File: src/rtl/uart_tx_arbiter.sv
// rtl/uart_tx_arbiter.sv - round-robin byte arbiter in front of a single UART transmitter
module uart_tx_arbiter #(
   parameter int NUM_REQ      = 3,
   parameter int DATA_WIDTH   = 8,
   parameter int BUSY_TIMEOUT = 64
) (
   input  logic                          clock,
   input  logic                          reset_n,
   input  logic [NUM_REQ-1:0]            req,
   input  logic [NUM_REQ-1:0]            lock,
   input  logic [NUM_REQ*DATA_WIDTH-1:0] data_in,
   output logic [NUM_REQ-1:0]            grant,
   output logic [NUM_REQ-1:0]            ack,
   output logic [DATA_WIDTH-1:0]         tx_data,
   output logic                          tx_en,
   input  logic                          tx_busy,
   output logic                          active,
   output logic                          error
);

   localparam int IDX_W = (NUM_REQ > 1) ? $clog2(NUM_REQ) : 1;
   localparam int CNT_W = $clog2(BUSY_TIMEOUT + 1);

   typedef enum logic [2:0] {
      S_IDLE,
      S_ISSUE,
      S_WAIT_BUSY,
      S_WAIT_DONE,
      S_COMPLETE,
      S_HOLD
   } state_t;

   state_t                  r_state;
   logic [IDX_W-1:0]        r_last;
   logic [IDX_W-1:0]        r_owner;
   logic [CNT_W-1:0]        r_cnt;
   logic [NUM_REQ-1:0]      r_grant;
   logic [NUM_REQ-1:0]      r_ack;
   logic [DATA_WIDTH-1:0]   r_tx_data;
   logic                    r_tx_en;
   logic                    r_error;

   logic [2*NUM_REQ-1:0]    w_rot;
   logic                    w_any;
   logic [IDX_W-1:0]        w_sel;
   logic [DATA_WIDTH-1:0]   w_sel_data;
   logic [DATA_WIDTH-1:0]   w_owner_data;
   logic                    w_owner_req;
   logic                    w_owner_lock;

   // Rotate so bit 0 is the requester just after the last owner; lowest set bit wins.
   assign w_rot = {req, req} >> (int'(r_last) + 1);

   always_comb begin
      w_any = 1'b0;
      w_sel = '0;
      for (int j = NUM_REQ - 1; j >= 0; j--) begin
         if (w_rot[j]) begin
            w_any = 1'b1;
            w_sel = IDX_W'((int'(r_last) + 1 + j) % NUM_REQ);
         end
      end
   end

   always_comb begin
      w_sel_data   = '0;
      w_owner_data = '0;
      for (int i = 0; i < NUM_REQ; i++) begin
         if (w_sel == IDX_W'(i)) begin
            w_sel_data = data_in[i*DATA_WIDTH +: DATA_WIDTH];
         end
         if (r_grant[i]) begin
            w_owner_data = data_in[i*DATA_WIDTH +: DATA_WIDTH];
         end
      end
   end

   assign w_owner_req  = |(req & r_grant);
   assign w_owner_lock = |(lock & r_grant);

   always_ff @(posedge clock or negedge reset_n) begin
      if (!reset_n) begin
         r_state   <= S_IDLE;
         r_last    <= IDX_W'(NUM_REQ - 1);
         r_owner   <= '0;
         r_cnt     <= '0;
         r_grant   <= '0;
         r_ack     <= '0;
         r_tx_data <= '0;
         r_tx_en   <= 1'b0;
         r_error   <= 1'b0;
      end else begin
         r_tx_en <= 1'b0;
         r_ack   <= '0;
         case (r_state)
            S_IDLE: begin
               if (!tx_busy && w_any) begin
                  r_grant   <= NUM_REQ'(1) << w_sel;
                  r_owner   <= w_sel;
                  r_tx_data <= w_sel_data;
                  r_tx_en   <= 1'b1;
                  r_state   <= S_ISSUE;
               end
            end
            S_ISSUE: begin
               r_cnt   <= '0;
               r_state <= S_WAIT_BUSY;
            end
            S_WAIT_BUSY: begin
               if (tx_busy) begin
                  r_state <= S_WAIT_DONE;
               end else if (r_cnt == CNT_W'(BUSY_TIMEOUT - 1)) begin
                  // UART never picked the byte up: flag it, but still ack so the owner moves on.
                  r_error <= 1'b1;
                  r_ack   <= r_grant;
                  r_state <= S_COMPLETE;
               end else begin
                  r_cnt <= r_cnt + 1'b1;
               end
            end
            S_WAIT_DONE: begin
               if (!tx_busy) begin
                  r_ack   <= r_grant;
                  r_state <= S_COMPLETE;
               end
            end
            S_COMPLETE: begin
               r_last <= r_owner;
               if (w_owner_lock) begin
                  r_state <= S_HOLD;
               end else begin
                  r_grant <= '0;
                  r_state <= S_IDLE;
               end
            end
            S_HOLD: begin
               if (w_owner_req && !tx_busy) begin
                  r_tx_data <= w_owner_data;
                  r_tx_en   <= 1'b1;
                  r_state   <= S_ISSUE;
               end else if (!w_owner_req && !w_owner_lock) begin
                  r_grant <= '0;
                  r_state <= S_IDLE;
               end
            end
            default: begin
               r_grant <= '0;
               r_state <= S_IDLE;
            end
         endcase
      end
   end

   assign grant   = r_grant;
   assign ack     = r_ack;
   assign tx_data = r_tx_data;
   assign tx_en   = r_tx_en;
   assign error   = r_error;
   assign active  = (r_state != S_IDLE);

   a_grant_onehot : assert property (@(posedge clock) disable iff (!reset_n) $onehot0(r_grant));
   a_ack_owner    : assert property (@(posedge clock) disable iff (!reset_n) (r_ack & ~r_grant) == '0);
   a_tx_en_pulse  : assert property (@(posedge clock) disable iff (!reset_n) r_tx_en |=> !r_tx_en);

endmodule

File: config.mk
export PLATFORM = asap7
export DESIGN_NAME = uart_tx_arbiter
export DESIGN_NICKNAME = d
export VERILOG_FILES = /design/src/rtl/uart_tx_arbiter.sv
export SDC_FILE = /design/constraint.sdc
export NUM_CORES = 1
export LEC_CHECK = 0
export ABC_AREA = 1
export BUFFER_PORTS_ARGS = -buffer_cell BUFx2_ASAP7_75t_R
export CAP_MARGIN = 10
export CORE_MARGIN = 3
export CORE_UTILIZATION = 57
export CORNER = WC
export CTS_CLUSTER_DIAMETER = 5
export DETAILED_ROUTE_END_ITERATION = 10
export PLACE_DENSITY = 0.82
export SLEW_MARGIN = 15
export SYNTH_ARGS = -nofsm -noshare
export SYNTH_HDL_FRONTEND = slang
export SYNTH_SLANG_ARGS = --single-unit
File: constraint.sdc
# times in ps, capacitances in fF
create_clock -name clock -period 650 [get_ports clock]
set_clock_uncertainty 5 [all_clocks]
set_input_delay 32.5 -clock clock [delete_from_list [all_inputs] [get_ports clock]]
set_output_delay 32.5 -clock clock [all_outputs]
set_load 0.5 [all_outputs]
* Word level (Yosys, flattened, before mapping)
Index checks and enable logic that the tools add are counted.
** Cells by class
- Shift-type cells :: 2
- Bitwise operators :: 4
- Add/subtract/negate cells :: 4
- Divide/modulo/power cells :: 3
- Reductions and logical operators :: 20
- Equal/unequal tests :: 18
- Multiplexer cells :: 37
** Operators with widths (count)
- modulo 32 x 3 -> 32 bit, second input constant :: 3
- 2-to-1 mux 8 bit :: 8
- 2-to-1 mux 3 bit :: 13
- adder 32 x 2 -> 32 bit, second input constant :: 1
- adder 32 x 3 -> 32 bit, second input constant :: 1
- >> shifter 6 x 32 -> 3 bit :: 1
- one-hot mux 3 bit (6 select lines) :: 1
- inequality test 2 bit, second input constant :: 8
- one-hot mux 8 bit (2 select lines) :: 1
- 2-to-1 mux 7 bit :: 2
- one-hot mux 7 bit (2 select lines) :: 1
- one-hot mux 3 bit (4 select lines) :: 1
- AND reduction 3 bit :: 3
- OR reduction 3 bit :: 3
- adder 7 x 1 -> 7 bit, second input constant :: 1
- equality test 7 x 6 -> 1 bit, second input constant :: 1
- bitwise AND 3 bit :: 2
- equality test 3 x 2 -> 1 bit, second input constant :: 2
- equality test 3 bit, second input constant :: 2
- 2-to-1 mux 2 bit :: 3
- inequality test 3 bit, second input constant :: 2
- one-hot mux 3 bit (2 select lines) :: 1
- 2-to-1 mux 1 bit :: 5
- AND reduction 5 bit :: 1
- other kinds (15) :: 21
** Storage, ports and cells
- Logic and storage cells :: 97
- Input bits :: 33
- Bits in registers :: 30

* Depth between registers and ports, before layout
Gate-level depths: netlist of the first run.
- Depth after elaboration :: 12
- Depth in mapped cells :: 11

* Least setup slack after synthesis of the first run
Ideal clock, no wire load.
- Kind :: reg-to-reg
- From :: reg r_cnt[0]
- To :: reg r_cnt[2]
- Arrival time :: 435.0 ps
- Setup slack :: 170.6 ps
- Path buffers :: 0
- Period minus slack after synthesis :: 479.4 ps
- Library setup time :: 39.4 ps
- Required time :: 605.6 ps
- Stages on the path, launching flop included :: 11
- Cell sequence :: DFFASRHQNx1 -> NOR2x1 -> AND2x2 -> NAND2x1 -> NOR2x1 -> AND2x2 -> NAND2x1 -> AOI21x1 -> INVx2 -> NAND2x1 -> OAI21x1
** On the way
- Cells in the longest elaborated chain, start to end :: 4
- Elaborated cells between the ends (all ways) :: 7
- Those cells by class :: add/sub: 1; eq/ne: 2; mux: 3; reduce/logical: 1
** Ends and longest elaborated chain
- start: declaration :: line 36 : logic [CNT_W-1:0] r_cnt;
- start signal: assignment :: line 118 : r_cnt <= r_cnt + 1'b1;
- adder 7 x 1 -> 7 bit :: line 118
- 2-to-1 mux 7 bit :: line 112 : end else if (r_cnt == CNT_W'(BUSY_TIMEOUT - 1)) begin
- 2-to-1 mux 7 bit :: line 110 : if (tx_busy) begin
- one-hot mux 7 bit (2 select lines) :: line 95 : case (r_state)
Several ways; a longest one is shown, not always the timed one. The select of a mux whose other input is x is not followed.
A chain may end at the register's enable or synchronous reset.

* Worst setup path after layout of the first run
- From :: reg r_last[0]
- To :: reg r_grant[2] (netlist: grant[2])
** On the way
- Cells in the longest elaborated chain, start to end :: 9
- Elaborated cells between the ends (all ways) :: 19
- Those cells by class :: add/sub: 3; div: 3; eq/ne: 1; shift: 2; mux: 8; reduce/logical: 2
** Ends and longest elaborated chain
- start: declaration :: line 34 : logic [IDX_W-1:0] r_last;
- start signal: assignment :: line 84 : r_last <= IDX_W'(NUM_REQ - 1);
- start signal: assignment :: line 128 : r_last <= r_owner;
- adder 2 x 1 -> 3 bit (*) :: line 52, 60
- adder 32 x 3 -> 32 bit :: line 60 : w_sel = IDX_W'((int'(r_last) + 1 + j) % NUM_REQ);
- modulo 32 x 3 -> 32 bit :: line 60
- 2-to-1 mux 2 bit (3 in a row) :: line 58 : if (w_rot[j]) begin
- << shifter 1 x 2 -> 3 bit :: line 98 : r_grant <= NUM_REQ'(1) << w_sel;
- 2-to-1 mux 3 bit :: line 97 : if (!tx_busy && w_any) begin
- one-hot mux 3 bit (4 select lines) :: line 95
- end signal: assignment :: line 98
- end: declaration :: line 37 : logic [NUM_REQ-1:0] r_grant;
Every way passes the cells marked *; elsewhere a longest branch is shown, timed or not. The select of a mux whose other input is x is not followed.

==> flow_metrics.tcl, run 1 <==
set metrics [dict create \
    status "complete, no violations" \
    worst_pin_slew_ps 206 \
    synthArstFlopShare_pct 100 \
    grt_max_degree 31 \
    power_density_nw_per_um2 6630 \
    crit_type "reg -> reg" \
    hp-class "in -> async" \
    cts_hold_buf 5 \
    period_share_pct 83.3 \
    m3_length_um 392 \
    fillers 362 \
    netlist.area_leader.share_pct 30.3 \
    chipWidth_um 14.1 \
    drt.antenna.violating_nets 0 \
    cts_buffer_depth 2 \
    clk_pin_slew_worst_paths_ps 46 \
    yosysWarnings 1 \
    syn2layout_area_growth_pct 18.7 \
    synth.yosys.seq_area_share_pct 30.3 \
    antenna_cells 0 \
    yosysMostFrequentCell "NAND2x1" \
    gp_congestion 0.546 \
    synthTopCellsByCount "NAND2x1, INVx1, OAI21x1, DFFASRHQNx1, AOI21x1" \
    drive_above_1_share_pct 25.5 \
    row_count 29 \
    yosys_most_used_dff "DFFASRHQNx1" \
    drt-total-wl_um 821 \
    leakagePower_nw 448 \
    cp.arrival_ps 591 \
    initial_core_util_pct 59.5 \
    nets 428 \
    cap_violations 0 \
    die_area_um2 199 \
    yosysTopAreaCell "DFFASRHQNx1" \
    boundaryPins 50 \
    post-cts-setup-buffer-count 0 \
    crit_fanout 10 \
    via_count 2892 \
    numCtsBuffers 5 \
    rrSetupSlack_ps 109 \
    htree_levels 2 \
    postPlaceCellArea_um2 43.4 \
    slew_violations 0 \
    setup_viol 0 \
    peakVddDrop_mv 1.67 \
    fp.coreArea_um2 63.0 \
    timing.rr.end "grant[2]" \
    rsz0062_at_grt "false" \
    required_ps 700 \
    rr_worst_depth 6 \
    wl_m4_um 94 \
    ctsResizeCount 0 \
    r2r_start "r_last[0]" \
    total_power_uw 295 \
    tns_ps 0 \
    drtIter0Drc 37 \
    worst_setup_path_end_kind "flip-flop" \
    wl_per_cell_um 1.81 \
    min_period_ps 541 \
    grt_pass1_vias 2797 \
    fmax_mhz 1850 \
    drc 0 \
    numPortBuffers 49 \
    dp_hpwl_um 661 \
    grt_pass1_wl_mm 1.31 \
    grt_usage_pct 5.04 \
    multiInputGateArea_um2 22.9 \
    max_slew_margin_pct 35.7 \
    cts_root_buffer "BUFx2" \
    yosys-top-cells-area "DFFASRHQNx1, NAND2x1, OAI21x1, AOI21x1, INVx1" \
    die_height_um 14.1 \
    routed.top_layer "M5" \
    syn_area_um2 37.5 \
    synthesis.instances 310 \
    wl_m2_um 274 \
    dr.pass1.iters 4 \
    grt.overflow.total 0 \
    ys_types 29 \
    clk_latency_ps 76 \
    finalHoldViolations 0 \
    seqCellArea_um2 11.4 \
    fin_area_um2 44.5 \
    start_kind "flip-flop" \
    postSynthAreaPerCell_um2 0.121 \
    cts_tree "done" \
    synth_seq_cells 30 \
    viasPerCell 6.37 \
    cts_sinks 30 \
]
[cells in the final DEF (no fill, tap or decap), drive strengths merged, types with 8 or more instances in the layout]
cell	instances
AND2	17
AOI21	27
NOR2	14
OAI21	32
TIEHI	30
NOR3	9
AND3	20
AO21	18
NAND2	59
DFFASRHQN	30
BUF	67
OAI22	8
INV	49
[report_power, final]
part	switching, mW	internal (mW)	leakage [nW]
clock network	0.0153	0.0112	10.1
logic	0.118	0.0820	375
registers	0.0142	0.0544	62.8
[stage by stage]
| stage | util, % | hold WS, ps | cells | worst slack [ps] |
|---|---|---|---|---|
| after floorplan | - | -15.3 | 339 | 171 |
| after global placement | 68.9 | 75.1 | 440 | 121 |
| after detailed placement | 68.9 | 76.8 | 440 | 111 |
| after CTS | 70.6 | 0.400 | 453 | 110 |
| after global routing | 70.7 | 0.921 | 454 | 85.2 |
| final | 70.7 | 1.54 | 454 | 109 |
[sequential cells by signal, indices dropped and copies added (netlist names)]
name and count:
tx_data 8, r_cnt 7, ack 3, grant 3, r_state 3, r_last 2, r_owner 2, error 1
tx_en 1
[per-layer routing]
metal | GRT usage, % | up-vias
M7 | 0 | -
M6 | 0 | 0
M5 | 2.30 | 0
M4 | 2.18 | 44
M3 | 10.1 | 149
M2 | 9.99 | 1555
M1 | - | 1144
[critical path: stages, from the launching register on]
cell         delay, ps
DFFASRHQNx1        165
NAND2x1             58
AOI21x1             40
OR2x2               52
OAI21x1             97
AND3x1              73
AO21x1              28
[final cells by class]
cell class | instances | area share (%)
Clock buffer | 6 | 1.21
Clock inverter | 2 | 0.327
Inverter | 47 | 4.78
Multi-Input combinational cell | 220 | 51.4
Sequential cell | 30 | 25.5
Tap cell | 58 | 3.80
Tie cell | 30 | 2.95
Timing Repair Buffer | 61 | 10.0
[worst max-delay path by stage]
stage	to	slack (ps)	start	cells after the start
floorplan	r_cnt[2]	171	r_cnt[0]	10
global placement	grant[2]	121	r_last[0]	6
detailed placement	grant[2]	111	r_last[0]	6
CTS	tx_data[4]	110	r_last[0]	10
global route	tx_data[4]	85	r_last[0]	10
finish	grant[2]	109	r_last[0]	6
[cells by family after synthesis]
group	after synthesis	synth area share (%)
flip-flops	30	30.3
other	1	0.117
AND/OR/NAND/NOR	128	32.5
buffers and inverters	59	8.59
XOR/XNOR	3	1.28
AO/OA/AOI/OAI	89	27.2
No activity file was read; power rests on OpenSTA's default activity.
==> inputs of run 2 (changes only) <==
--- a/config.mk
+++ b/config.mk
@@ -5,15 +5,15 @@
 export SDC_FILE = /design/constraint.sdc
 export NUM_CORES = 1
 export LEC_CHECK = 0
-export ABC_AREA = 1
+export ABC_AREA = 0
 export BUFFER_PORTS_ARGS = -buffer_cell BUFx2_ASAP7_75t_R
 export CAP_MARGIN = 10
 export CORE_MARGIN = 3
-export CORE_UTILIZATION = 57
+export CORE_UTILIZATION = 50
 export CORNER = WC
 export CTS_CLUSTER_DIAMETER = 5
 export DETAILED_ROUTE_END_ITERATION = 10
-export PLACE_DENSITY = 0.82
+export PLACE_DENSITY = 0.78
 export SLEW_MARGIN = 15
 export SYNTH_ARGS = -nofsm -noshare
 export SYNTH_HDL_FRONTEND = slang
==> constraint.sdc (replaced) <==
# times in ps, capacitances in fF
create_clock -name clock -period 480 [get_ports clock]
set_clock_uncertainty 5 [all_clocks]
set_input_delay 24 -clock clock [delete_from_list [all_inputs] [get_ports clock]]
set_output_delay 24 -clock clock [all_outputs]
set_load 0.5 [all_outputs]
==> run 2 against run 1 <==
Combinational power barely moved. Maximum frequency grew 18%. Via count shrank 10%. Cell count decreased by 15%. Register-to-register slack worse by 86 ps. Synthesized area decreased by 18%. First-iteration DRC count is 57% higher. Largest cell class unchanged. Highest routed layer unchanged.
==> flow_metrics.tcl, run 2 <==
set metrics [dict create \
    status "complete, no violations" \
    synthArstFlopShare_pct 100 \
    cts_tree "done" \
    p_int_uw 201 \
    drive_above_1_share_pct 37.8 \
    clk_pin_slew_worst_paths_ps 46 \
    cp_num_buf_inv 0 \
    largest_reg_flops 8 \
    rsz0062_at_grt "false" \
    yosysMostFrequentCell "INVx1" \
    p_clk_share_pct 12.0 \
    viasPerCell 6.72 \
    drc 0 \
    total_power_uw 344 \
    crit_path_top_delay_cell "DFFASRHQNx1" \
    synth_seq_cells 30 \
    period_share_pct 95.2 \
    min_period_ps 457 \
    antenna_cells 0 \
    fmax_mhz 2190 \
    crit_path_cell_trace "OR5x1 > OR3x1 > NAND2x1 > OA21x2 > OA211x2" \
    cts_root_buffer "BUFx2" \
    switchingPower_uw 142 \
    power_density_nw_per_um2 8770 \
    setup_viol 0 \
    cp.arrival_ps 498 \
    grt_max_degree 17 \
    drt-total-wl_um 759 \
    seq_power_share_pct 29.4 \
    final_common_cell "BUFx2" \
    yosys_most_used_dff "DFFASRHQNx1" \
    worst_pin_slew_ps 171 \
    dp_hpwl_um 594 \
    syn_area_um2 30.7 \
    grt_pass1_vias 2455 \
    boundaryPins 50 \
    netlist.area_leader.share_pct 37.0 \
    switching_share_pct 41.4 \
    worst_setup_path_end_kind "flip-flop" \
    htree_levels 2 \
    post-cts-setup-buffer-count 0 \
    synthTopCellsByCount "INVx1, DFFASRHQNx1, AND3x1, AO21x1, AOI221x1" \
    max_slew_margin_pct 46.7 \
    leakagePower_nw 374 \
    cts_sinks 30 \
    slew_violations 0 \
    drtIter0Drc 58 \
    die_area_um2 192 \
    yosys-top-cells-area "DFFASRHQNx1, AOI221x1, AND3x1, AO21x1, INVx1" \
    initial_core_util_pct 52.3 \
    postPlaceCellArea_um2 36.8 \
    yosysWarnings 1 \
    crit_type "reg -> reg" \
    grt_pass1_wl_mm 1.17 \
    cpLargestDelayFamily "simple AND/OR/NAND/NOR gates" \
    crit_fanout 7 \
    numPortBuffers 49 \
    drt.antenna.violating_nets 0 \
    tns_ps 0 \
    final_cell_mix "BUFx2, INVx1, DFFASRHQNx1, TIEHIx1, AND3x1" \
    fp.coreArea_um2 58.8 \
    ys_types 25 \
    cpPeakStageDelay_ps 119 \
    grt_usage_pct 4.70 \
    postSynthAreaPerCell_um2 0.136 \
    hp-class "in -> reg" \
    synth.yosys.seq_area_share_pct 37.0 \
    dr.pass1.iters 4 \
    yosysTopAreaCell "DFFASRHQNx1" \
    gp_congestion 0.531 \
    grt.overflow.total 0 \
    chipWidth_um 13.8 \
    p_comb_share_pct 58.6 \
    synthesis.instances 226 \
    required_ps 521 \
    cap_violations 0 \
    numCtsBuffers 5 \
    via_count 2600 \
    clk_latency_ps 75 \
    cts_buffer_depth 2 \
    syn2layout_area_growth_pct 27.5 \
    finalHoldViolations 0 \
    die_height_um 13.8 \
    wl_per_cell_um 1.96 \
    fin_area_um2 39.2 \
    start_kind "flip-flop" \
    nets 363 \
    peakVddDrop_mv 2.46 \
    row_count 28 \
]
[run 2: cell types whose count changed in the layout (fill, tap and decap cells not counted), moves of 5 or more]
| cell | delta |
|---|---|
| INVx1 | -11 |
| AO21x1 | +5 |
| OA21x2 | +8 |
| NAND2x1 | -48 |
| NOR2x1 | -5 |
| BUFx2 | +24 |
| OAI21x1 | -20 |
| NOR3x1 | -9 |
| AOI221x1 | +17 |
| AOI21x1 | -25 |
[run 2: worst reg2reg max path, delay by kind of cell (launching register included)]
kind,cells,stage delay (ps)
flops,1,119
compound gates,2,80
simple gates,3,225
[run 2: final timing paths]
path                              from  cells after the start  slack [ps]    endpoint
setup / recovery              r_cnt[3]                      5          23  r_state[2]
hold / removal             data_in[14]                      4           2  tx_data[6]
setup reg to reg              r_cnt[3]                      5          23  r_state[2]
hold reg to reg                  error                      1          76       error
max in group asynchronous      reset_n                      5         330    r_cnt[1]
min in group asynchronous      reset_n                      4          14  tx_data[1]
[run 2: kinds of logic (layout without fill, tap and decap cells)]
logic type,Yosys count,in the layout,share of synthesized area (%)
simple gates,63,63,18.1
compound gates,83,83,35.5
other cells,1,30,0.142
buf+inv,49,125,9.25
flops,30,30,37.0
[run 2: repair_timing]
item / 4_1_cts / 5_1_grt
gates resized for setup: 0 / 0
hold buffers: 21 / 1
hold endpoints to repair: 38 / 1
[run 2: metrics by stage]
stage          worst slack [ps]  hold WS, ps  instances  util (%)
2_1_floorplan              17.1        -23.8        255         -
3_3_place_gp               39.6         66.1        357      62.5
3_5_place_dp               34.0         67.4        357      62.5
4_1_cts                    24.3        0.365        386      66.5
5_1_grt                    14.9        0.616        387      66.7
6_report                   23.0         1.52        387      66.7
[run 2: area by class of cell]
cell class / instances / area [µm²]
Fill cell: 312 / 19.6
Multi-Input combinational cell: 146 / 16.5
Sequential cell: 30 / 11.4
Timing Repair Buffer: 83 / 6.05
Tap cell: 56 / 1.63
Inverter: 34 / 1.53
Tie cell: 30 / 1.31
Clock buffer: 8 / 0.816
[run 2: power groups by stage]
| stage | Sequential (mW) | Clock (mW) | Combinational [mW] |
|---|---|---|---|
| 6_report | 0.101 | 0.0413 | 0.201 |
| 4_1_cts | 0.101 | 0.0420 | 0.202 |
| 2_1_floorplan | 0.0983 | 0 | 0.161 |
| 5_1_grt | 0.103 | 0.0440 | 0.212 |
| 3_5_place_dp | 0.103 | 0 | 0.194 |
| 3_3_place_gp | 0.102 | 0 | 0.193 |
[run 2: routing by layer]
layer	share of wire (%)	routed length (µm)	GRT usage, %
M5	10	78	3.36
M7	0	0	0
M2	31	234	8.85
M6	0	0	0
M3	46	348	8.85
M4	13	98	2.08
==> inputs of run 3 (changes only) <==
--- a/config.mk
+++ b/config.mk
@@ -9,11 +9,11 @@
 export BUFFER_PORTS_ARGS = -buffer_cell BUFx2_ASAP7_75t_R
 export CAP_MARGIN = 10
 export CORE_MARGIN = 3
-export CORE_UTILIZATION = 50
+export CORE_UTILIZATION = 56
 export CORNER = WC
 export CTS_CLUSTER_DIAMETER = 5
 export DETAILED_ROUTE_END_ITERATION = 10
-export PLACE_DENSITY = 0.78
+export PLACE_DENSITY = 0.82
 export SLEW_MARGIN = 15
 export SYNTH_ARGS = -nofsm -noshare
 export SYNTH_HDL_FRONTEND = slang
==> constraint.sdc (replaced) <==
# times in ps, capacitances in fF
create_clock -name clock -period 510 [get_ports clock]
set_clock_uncertainty 5 [all_clocks]
set_input_delay 25.5 -clock clock [delete_from_list [all_inputs] [get_ports clock]]
set_output_delay 25.5 -clock clock [all_outputs]
set_load 0.5 [all_outputs]
==> run 3 against run 2 <==
Register-to-register slack improved by 30 ps. Power fell by 5.9%. Routed wire length rose by 1.2%. Cell count fell by 2.1%. Sequential power fell by 6%. Final area fell by 1.0%. Die area fell by 6.1%. Utilization rose by 8.6 points. Highest routed layer unchanged.
==> flow_metrics.tcl, run 3 (synthesized netlist as in run 2, its figures left out) <==
set metrics [dict create \
    status "complete, no violations" \
    worst_setup_path_end_kind "flip-flop" \
    rrSetupSlack_ps 53 \
    numPortBuffers 49 \
    dp.cells 351 \
    nets 359 \
    crit_path_top_delay_cell "DFFASRHQNx1" \
    clk_pin_slew_worst_paths_ps 46 \
    cp.arrival_ps 500 \
    p_clk_share_pct 12.2 \
    largest_reg_flops 8 \
    dp_hpwl_um 609 \
    p_int_uw 188 \
    numCtsBuffers 5 \
    drtIter0Drc 83 \
    grt_max_degree 29 \
    chipWidth_um 13.4 \
    dr.pass1.iters 4 \
    clk_latency_ps 76 \
    fmax_mhz 2190 \
    leakagePower_nw 369 \
    ctsResizeCount 0 \
    cts_root_buffer "BUFx2" \
    final_common_cell "BUFx2" \
    initial_core_util_pct 59.6 \
    rsz0062_at_grt "false" \
    tns_ps 0 \
    via_count 2579 \
    gp_congestion 0.549 \
    cts_sinks 30 \
    grt.overflow.total 0 \
    seq_power_share_pct 29.5 \
    final_cell_mix "BUFx2, INVx1, DFFASRHQNx1, TIEHIx1, AND3x1" \
    htree_levels 2 \
    row_count 26 \
    switchingPower_uw 135 \
    boundaryPins 50 \
    power_density_nw_per_um2 8340 \
    p_comb_share_pct 58.3 \
    worst_pin_slew_ps 188 \
    crit_fanout 7 \
    switching_share_pct 41.8 \
    antenna_cells 0 \
    min_period_ps 457 \
    slew_violations 0 \
    wl_per_cell_um 2.03 \
    setup_viol 0 \
    crit_type "reg -> reg" \
    cts_tree "done" \
    fin_cells 379 \
    cp_num_buf_inv 0 \
    finalHoldViolations 0 \
    drc 0 \
    grt_pass1_wl_mm 1.18 \
    period_share_pct 89.6 \
    max_slew_margin_pct 41.1 \
    fp.coreArea_um2 51.6 \
    syn2layout_area_growth_pct 26.2 \
    cap_violations 0 \
    hp-class "in -> reg" \
    die_area_um2 180 \
    crit_path_cell_trace "OR5x1 > OR3x1 > NAND2x1 > OA21x2 > OA211x2" \
    cpLargestDelayFamily "simple AND/OR/NAND/NOR gates" \
    viasPerCell 6.80 \
    drive_above_1_share_pct 37.0 \
    post-route-util_pct 75.2 \
    die_height_um 13.4 \
    required_ps 553 \
    drt-total-wl_um 768 \
    grt_usage_pct 5.10 \
    grt_pass1_vias 2383 \
    peakVddDrop_mv 2.07 \
    drt.antenna.violating_nets 0 \
    whs_ps 4.00 \
    cts_buffer_depth 2 \
    start_kind "flip-flop" \
    cpPeakStageDelay_ps 120 \
]
[run 3: changes by cell type in the layout (fill, tap and decap cells not counted)]
| cell | previous run | this run |
|---|---|---|
| BUFx2 | 89 | 85 |
[run 3: cell type report]
| type | instances | area (µm²) |
|---|---|---|
| multi-input combinational | 146 | 16.5 |
| fill | 282 | 12.8 |
| sequential | 30 | 11.4 |
| timing repair buffer | 79 | 5.76 |
| inverter | 34 | 1.53 |
| tap | 52 | 1.52 |
| tie | 30 | 1.31 |
| clock buffer | 8 | 0.816 |
[run 3: power by group through the flow]
stage / registers (mW) / logic [mW] / clock network (mW)
2_1_floorplan: 0.0926 / 0.151 / 0
3_3_place_gp: 0.0956 / 0.179 / 0
3_5_place_dp: 0.0964 / 0.182 / 0
4_1_cts: 0.0950 / 0.189 / 0.0393
5_1_grt: 0.0966 / 0.198 / 0.0411
6_report: 0.0952 / 0.189 / 0.0395
[run 3: final timing paths]
kind | start | endpoint | cells past startpoint
worst max-delay path | r_cnt[3] | r_state[2] | 5
worst min-delay path | data_in[11] | tx_data[3] | 4
worst max register to register | r_cnt[3] | r_state[2] | 5
worst min register to register | error | error | 1
max in group asynchronous | reset_n | tx_data[3] | 4
min in group asynchronous | reset_n | error | 3
[run 3: what timing repair did]
item | in CTS | in global routing
hold endpoints to repair | 38 | 0
hold buffers | 20 | 0
setup buffers | 0 | 0
setup endpoints to repair | 0 | 0
[run 3: per-stage QoR]
step                power, mW  area (µm²)  setup slack (ps)
floorplan               0.244        32.0              47.1
global placement        0.275        36.5              71.3
detailed placement      0.278        36.5              65.1
CTS                     0.323        38.8              57.3
global route            0.336        38.8              49.2
finish                  0.323        38.8              52.8
[run 3: tightest hold or removal path, stage by stage]
cell and delay, ps:
BUFx2 26, AOI221x1 18, BUFx2 25, AOI221x1 18
[run 3: per-layer routing]
metal | wire length (µm) | global-route usage, % | vias up
M7 | 0 | 0 | -
M6 | 0 | 0 | 0
M5 | 68 | 2.60 | 0
M4 | 95 | 2.43 | 44
M3 | 379 | 10.5 | 195
M2 | 225 | 9.39 | 1362
M1 | - | - | 978
